File: config.mk
export PLATFORM = asap7
export DESIGN_NAME = dm_copy_engine
export DESIGN_NICKNAME = d
export VERILOG_FILES = /design/src/rtl/dm_copy_engine.sv
export SDC_FILE = /design/constraint.sdc
export NUM_CORES = 1
export LEC_CHECK = 0
export BUFFER_PORTS_ARGS = -buffer_cell BUFx4_ASAP7_75t_R
export CAP_MARGIN = 20
export CORE_MARGIN = 1.2
export CORE_UTILIZATION = 55
export CORNER = BC
export CTS_BUF_LIST = BUFx4_ASAP7_75t_R BUFx8_ASAP7_75t_R BUFx16f_ASAP7_75t_R
export CTS_CLUSTER_SIZE = 30
export DETAILED_ROUTE_END_ITERATION = 8
export HOLD_SLACK_MARGIN = 2.0
export MAX_ROUTING_LAYER = M5
export PLACE_DENSITY = 0.79
export SYNTH_ARGS = -nofsm -noshare
export SYNTH_HDL_FRONTEND = slang
export SYNTH_SLANG_ARGS = --single-unit
File: constraint.sdc
# times in ps, capacitances in fF
create_clock -name clk -period 440 [get_ports clk]
set_input_delay 22 -clock clk [delete_from_list [all_inputs] [get_ports clk]]
set_output_delay 22 -clock clk [all_outputs]
set_load 0.5 [all_outputs]
File: src/rtl/dm_copy_engine.sv
//------------------------------------------------------------------------------
// dm_copy_engine
//   Block-copy initiator for the data memory. On an accepted start command it
//   copies len words from src to dst, one word per RD/WR cycle pair, in
//   strictly ascending order. Address arithmetic wraps modulo 2**AW.
//   Overlapping ranges are copied forward with no direction reversal.
//
// Optional feature: define CHECKSUM_EN to add the csum output. csum is the
//   modulo-2**DW sum of the words written by the most recent command.
//
// Ports
//   clk        system clock, all state updates on posedge
//   rst        asynchronous, active-low reset
//   start      command strobe, sampled only in IDLE
//   src, dst   first source / destination address
//   len        word count, 0..2**AW (larger values are rejected via err)
//   busy       high in RD and WR states
//   done       one-cycle completion pulse
//   err        one-cycle pulse when a command is rejected
//   mem_addr   memory address
//   mem_wdata  memory write data (buffered word)
//   mem_w      memory write enable (memory commits on negedge while high)
//   mem_rdata  combinational read data for mem_addr
//   csum       checksum (CHECKSUM_EN only)
//------------------------------------------------------------------------------
module dm_copy_engine #(
    parameter int AW = 9,
    parameter int DW = 16
) (
    input  logic                 clk,
    input  logic                 rst,
    input  logic                 start,
    input  logic [AW-1:0]        src,
    input  logic [AW-1:0]        dst,
    input  logic [AW:0]          len,
    output logic                 busy,
    output logic                 done,
    output logic                 err,
    output logic [AW-1:0]        mem_addr,
    output logic signed [DW-1:0] mem_wdata,
    output logic                 mem_w,
    input  logic signed [DW-1:0] mem_rdata
`ifdef CHECKSUM_EN
    ,
    output logic [DW-1:0]        csum
`endif
);

    typedef enum logic [1:0] {
        S_IDLE,
        S_RD,
        S_WR,
        S_DONE
    } state_t;

    localparam logic [AW:0] LEN_MAX = {1'b1, {AW{1'b0}}};
    localparam logic [AW:0] IDX_ONE = {{AW{1'b0}}, 1'b1};

    state_t                state_q, state_d;
    logic [AW-1:0]         src_q, src_d;
    logic [AW-1:0]         dst_q, dst_d;
    logic [AW:0]           len_q, len_d;
    logic [AW:0]           idx_q, idx_d;
    logic signed [DW-1:0]  buf_q, buf_d;
    logic [AW-1:0]         addr_q, addr_d;
    logic                  w_q, w_d;
    logic                  busy_q, busy_d;
    logic                  done_q, done_d;
    logic                  err_q, err_d;
`ifdef CHECKSUM_EN
    logic [DW-1:0]         csum_q, csum_d;
`endif

    // Every output is a register; the next-state logic computes the value
    // each output must hold during the following cycle.
    always_comb begin
        state_d = state_q;
        src_d   = src_q;
        dst_d   = dst_q;
        len_d   = len_q;
        idx_d   = idx_q;
        buf_d   = buf_q;
        addr_d  = addr_q;
        w_d     = 1'b0;
        busy_d  = 1'b0;
        done_d  = 1'b0;
        err_d   = 1'b0;
`ifdef CHECKSUM_EN
        csum_d  = csum_q;
`endif
        unique case (state_q)
            S_IDLE: begin
                if (start) begin
                    if (len > LEN_MAX) begin
                        err_d = 1'b1;
                    end else if (len == '0) begin
                        state_d = S_DONE;
                        done_d  = 1'b1;
`ifdef CHECKSUM_EN
                        csum_d  = '0;
`endif
                    end else begin
                        state_d = S_RD;
                        src_d   = src;
                        dst_d   = dst;
                        len_d   = len;
                        idx_d   = '0;
                        addr_d  = src;
                        busy_d  = 1'b1;
`ifdef CHECKSUM_EN
                        csum_d  = '0;
`endif
                    end
                end
            end
            S_RD: begin
                state_d = S_WR;
                buf_d   = mem_rdata;
                addr_d  = dst_q + idx_q[AW-1:0];
                w_d     = 1'b1;
                busy_d  = 1'b1;
            end
            S_WR: begin
                idx_d = idx_q + IDX_ONE;
`ifdef CHECKSUM_EN
                csum_d = csum_q + buf_q;
`endif
                if (idx_d == len_q) begin
                    state_d = S_DONE;
                    done_d  = 1'b1;
                end else begin
                    state_d = S_RD;
                    addr_d  = src_q + idx_d[AW-1:0];
                    busy_d  = 1'b1;
                end
            end
            S_DONE: begin
                state_d = S_IDLE;
            end
            default: begin
                state_d = S_IDLE;
            end
        endcase
    end

    always_ff @(posedge clk or negedge rst) begin
        if (!rst) begin
            state_q <= S_IDLE;
            src_q   <= '0;
            dst_q   <= '0;
            len_q   <= '0;
            idx_q   <= '0;
            buf_q   <= '0;
            addr_q  <= '0;
            w_q     <= 1'b0;
            busy_q  <= 1'b0;
            done_q  <= 1'b0;
            err_q   <= 1'b0;
`ifdef CHECKSUM_EN
            csum_q  <= '0;
`endif
        end else begin
            state_q <= state_d;
            src_q   <= src_d;
            dst_q   <= dst_d;
            len_q   <= len_d;
            idx_q   <= idx_d;
            buf_q   <= buf_d;
            addr_q  <= addr_d;
            w_q     <= w_d;
            busy_q  <= busy_d;
            done_q  <= done_d;
            err_q   <= err_d;
`ifdef CHECKSUM_EN
            csum_q  <= csum_d;
`endif
        end
    end

    assign busy      = busy_q;
    assign done      = done_q;
    assign err       = err_q;
    assign mem_addr  = addr_q;
    assign mem_wdata = buf_q;
    assign mem_w     = w_q;
`ifdef CHECKSUM_EN
    assign csum      = csum_q;
`endif

endmodule

After elaboration in Yosys (flattened, before gate mapping)
Cells that the tools add are included.

word-level totals
  bits in registers = 69
  latch bits = 0
  memory bits (writable) = 0
  bits in read-only memories = 0
  output and inout port bits = 29
  logic and storage cells = 61
  memories kept = 0

cells by class
  add/sub/neg operators = 3
  multipliers = 0
  div/mod/pow operators = 0
  $lt $le $gt $ge = 1
  equality and inequality tests = 8
  shift-type cells = 0
  mux-type cells = 28
  bitwise logic cells = 2
  reduce and logical (&&, ||, !) cells = 8

operator list
  operator               count
  $mux 9                 4
  $mux 10                3
  $pmux 9 s3             1
  $pmux 10 s2            1
  $add 9x9->9            2
  $mux 1                 12
  $add 10x1->10 const B  1
  $eq 10x10->1           1
  $gt 10x10->1 const B   1
  $logic_not 10->1       1
  $mux 2                 4
  $ne 2x2->1 const B     4
  $pmux 2 s4             1
  $reduce_and 4->1       2
  $reduce_and 5->1       1
  $eq 2x2->1 const B     2
  $pmux 1 s3             1
  $reduce_bool 3->1      1
  $eq 2x1->1 const B     1
  $logic_not 2->1        1
  $not 1->1              2
  $pmux 1 s2             1
  $reduce_and 2->1       1
  $reduce_bool 2->1      1

Depth between registers and ports, before layout
  depth after elaboration = 5
  depth in mapped cells = 14
  mapped depth without buffers = 13

Worst setup path before layout
Ideal clock, no wire load.

  kind = reg2reg
  from = register idx_q[0]
  to = register addr_q[7] (netlist: mem_addr[7])
  arrival time = 306.1 ps
  required time = 425.4 ps
  slack = 119.3 ps
  cell stages (with the launch flop) = 12
  cell sequence = DFFASRHQNx1 BUFx2 XNOR2x2 FAx1 FAx1 AND2x2 AO221x1 OA211x2 OA21x2 XNOR2x2 AO221x1 OA21x2

on the way
  word-level cells in the longest chain between the ends = 4
  elaborated cells on any way between the ends = 8

RTL lines
  item                                            line      source
  start: declaration                              63        logic [AW:0] idx_q, idx_d;
  start signal: assignment                        167       idx_q <= idx_d;
  $add 10x1->10                                   124       idx_d = idx_q + IDX_ONE;
  $add 9x9->9 or $eq 10x10->1 (tied branches)     133, 128
  $mux 9 or $ne 2x2->1 (tied branches)            n/a
  $pmux 9 s3 or $reduce_and 5->1 (tied branches)  n/a
  end signal: assignment                          169       addr_q <= addr_d;
  end: declaration                                65        logic [AW-1:0] addr_q, addr_d;

Parallel ways exist; a longest one is shown, timed or not. The select of a mux whose other input is x is not followed.
A chain may end at the register's enable or synchronous reset.

Worst setup path in the final report
Same ends and word-level chain as after synthesis.

==> impl_metrics.tcl <==
set metrics [dict create \
    cp.required_ps 482 \
    cts_inserted_buffers 9 \
    clk_pin_slew_ps 17 \
    synth.area.top_cells "DFFASRHQNx1, XNOR2x2, NAND2x1" \
    wirelength_mm 1.24 \
    skew_ps 3.09 \
    yosys.area.top_type "DFFASRHQNx1" \
    power_frac_seq_pct 47.2 \
    p_leak_nw 49.3 \
    grt_pass1_wl_mm 1.94 \
    critPathArrivalTime_ps 384 \
    ys_warn_count 1 \
    seq_area_frac_synth_pct 41.5 \
    slew_headroom_pct 56.2 \
    cp_slowest_cell "DFFASRHQNx1" \
    powerDensity_nw_per_um2 4980 \
    syn_area_sq_um 63.1 \
    rsz0062_at_grt "false" \
    finalCritPeriodShare_pct 77.6 \
    fmax_mhz 2930 \
    grt_max_degree 70 \
    endpoint_kind "flip-flop" \
    n_antenna_cell 0 \
    synth_cell_types 39 \
    rows 39 \
    postCtsSetupBuffers 0 \
    netSwitchingFraction_pct 26.6 \
    layout-drive-gt1-share_pct 42.9 \
    path_max_fanout 13 \
    grt_overflow_total 0 \
    route.vias.total 4598 \
    via_per_inst 6.48 \
    p_clk_share_pct 40.8 \
    status "finished clean" \
    portBuffers 75 \
    rrSetupSlack_ps 98 \
    crit_family "compound AO/OA/AOI/OAI gates" \
    netlist_instances 444 \
    combPwrFrac_pct 12.0 \
    hold_buffers 44 \
    period_minus_slack_ps 342 \
    root_buffer "BUFx4" \
    hpwl_um 899 \
    die_x_um 13.1 \
    hold_viol_final 0 \
    rr_worst_depth 13 \
    yosys.area.top_type_share_pct 41.5 \
    routedWlPerCell_um 1.74 \
    yosys-top-cells-count "DFFASRHQNx1, INVx1, NAND2x1" \
    place_area_sq_um 74.1 \
    drt_first_pass_iters 2 \
    design_area_sq_um 79.4 \
    io_pins 76 \
    drt_iter0_drc 88 \
    grt_pass1_vias 4191 \
    synth_flop_cell "DFFASRHQNx1" \
    worst_pin_slew_ps 140 \
    max_stage_delay_ps 77 \
    synthArstFlopShare_pct 100 \
    cts.htree.levels 3 \
    clock_latency_ps 46 \
    avgSynthCellArea_sq_um 0.142 \
    p_switching_mw 0.105 \
    rr_startpoint "idx_q[0]$_DFFE_PN0P_" \
    gp_congestion 0.633 \
    cts_resized 0 \
    ir_worst_vdd_uv 2760 \
    yosysMostFrequentCell "DFFASRHQNx1" \
    start_util_pct 56.3 \
    core_area_sq_um 112 \
    critPathLaunchType "flip-flop" \
    clockBufferDepth 2 \
    slew_viol_final 0 \
    drtAntennaViolNets 0 \
    area_growth_pct 25.9 \
    internal_power_mw 0.290 \
    min_path_type "input port to async pin" \
    layout.nets 679 \
    cts_tree "built" \
    cap_viol_max_count 0 \
    synth_seq_cells 69 \
    cts_sinks 69 \
    path_class "flip-flop to flip-flop" \
    timing.final.setup_violations 0 \
    worstPathCellList "OR2x2, FAx1, INVx1, AO21x1, AO22x1, INVx1, FAx1, MAJx2, MAJx2, XNOR2x2, OA211x2, AO221x1, OA21x2" \
    reg2reg_to "mem_addr[7]$_DFFE_PN0P_" \
    die_h_um 13.1 \
    critPathBufInv 2 \
    die_area_sq_um 172 \
    grt_usage_pct 11.4 \
    tns_ps 0 \
    drc 0 \
]
[flip-flops by register name (all words and copies together) (netlist names)]
signal     count
busy           1
src_q          9
state_q        2
done           1
mem_addr       9
len_q         10
mem_wdata     16
dst_q          9
idx_q         10
err            1
mem_w          1
[power groups by stage]
stage                     Combinational, mW  Clock [mW]  Sequential, mW
after floorplan                      0.0111           0           0.191
after global placement               0.0373           0           0.191
after detailed placement             0.0375           0           0.191
after CTS                            0.0462       0.163           0.186
after global routing                 0.0500       0.169           0.186
final                                0.0475       0.161           0.186
[placed cells by master (no fill, tap or decap), types with 2 or more instances in the layout]
cell,count
XOR2x2,9
BUFx8,2
INVx2,3
AND2x2,14
AO222x2,2
OAI22x1,6
BUFx4,85
OR3x1,13
AO221x1,6
TIEHIx1,69
DFFASRHQNx1,69
AO22x1,5
OR5x1,2
INVx3,2
OA211x2,11
OR4x1,4
AO21x2,3
NOR2x1,27
AO21x1,33
INVx1,53
BUFx2,50
FAx1,5
AO32x1,3
BUFx3,3
OA21x2,37
MAJx2,5
OR2x2,15
XNOR2x2,26
NAND2x1,44
OAI21x1,9
AND3x1,7
[layer usage]
| layer | vias to the layer above | wire length, um | GRT usage, % |
|---|---|---|---|
| M1 | 1760 | - | - |
| M2 | 2510 | 443 | 20.0 |
| M3 | 264 | 614 | 17.2 |
| M4 | 64 | 128 | 3.35 |
| M5 | 0 | 49 | 2.58 |
| M6 | 0 | 0 | - |
| M7 | - | 0 | - |
[logic make-up after synthesis]
group | Yosys count | share of synthesized area [%]
buffers and inverters | 78 | 7.14
AND/OR/NAND/NOR | 130 | 18.6
adder cells (fa/ha/maj) | 10 | 2.66
AO/OA/AOI/OAI | 121 | 21.2
flip-flops | 69 | 41.5
XOR/XNOR | 35 | 8.90
other | 1 | 0.0694
[metrics by stage]
| step | setup slack, ps | power, mW | hold WS (ps) | util, % | instances |
|---|---|---|---|---|---|
| floorplan | 119 | 0.202 | 5.10 | - | 512 |
| global placement | 105 | 0.229 | 38.1 | 66.1 | 644 |
| detailed placement | 102 | 0.229 | 38.3 | 66.1 | 644 |
| CTS | 98.4 | 0.395 | 3.02 | 70.5 | 704 |
| global route | 88.5 | 0.406 | 2.59 | 70.9 | 710 |
| finish | 98.5 | 0.395 | 4.35 | 70.9 | 710 |
[how the worst max path moves through the flow]
stage,start,to,cells past startpoint
floorplan,idx_q[0]$_DFFE_PN0P_,mem_addr[7]$_DFFE_PN0P_,11
global placement,idx_q[0]$_DFFE_PN0P_,mem_addr[7]$_DFFE_PN0P_,13
detailed placement,idx_q[0]$_DFFE_PN0P_,mem_addr[7]$_DFFE_PN0P_,13
CTS,idx_q[0]$_DFFE_PN0P_,mem_addr[7]$_DFFE_PN0P_,13
global route,idx_q[0]$_DFFE_PN0P_,mem_addr[7]$_DFFE_PN0P_,13
finish,idx_q[0]$_DFFE_PN0P_,mem_addr[7]$_DFFE_PN0P_,13
[layout make-up]
cell class	count	area, sq um
Tap cell	78	2.27
Multi-Input combinational cell	296	32.4
Clock inverter	4	0.262
Fill cell	585	32.6
Timing Repair Buffer	128	11.6
Inverter	54	2.38
Clock buffer	12	1.37
Sequential cell	69	26.2
Tie cell	69	3.02
Note: power is estimated with default switching activity, not from simulation.
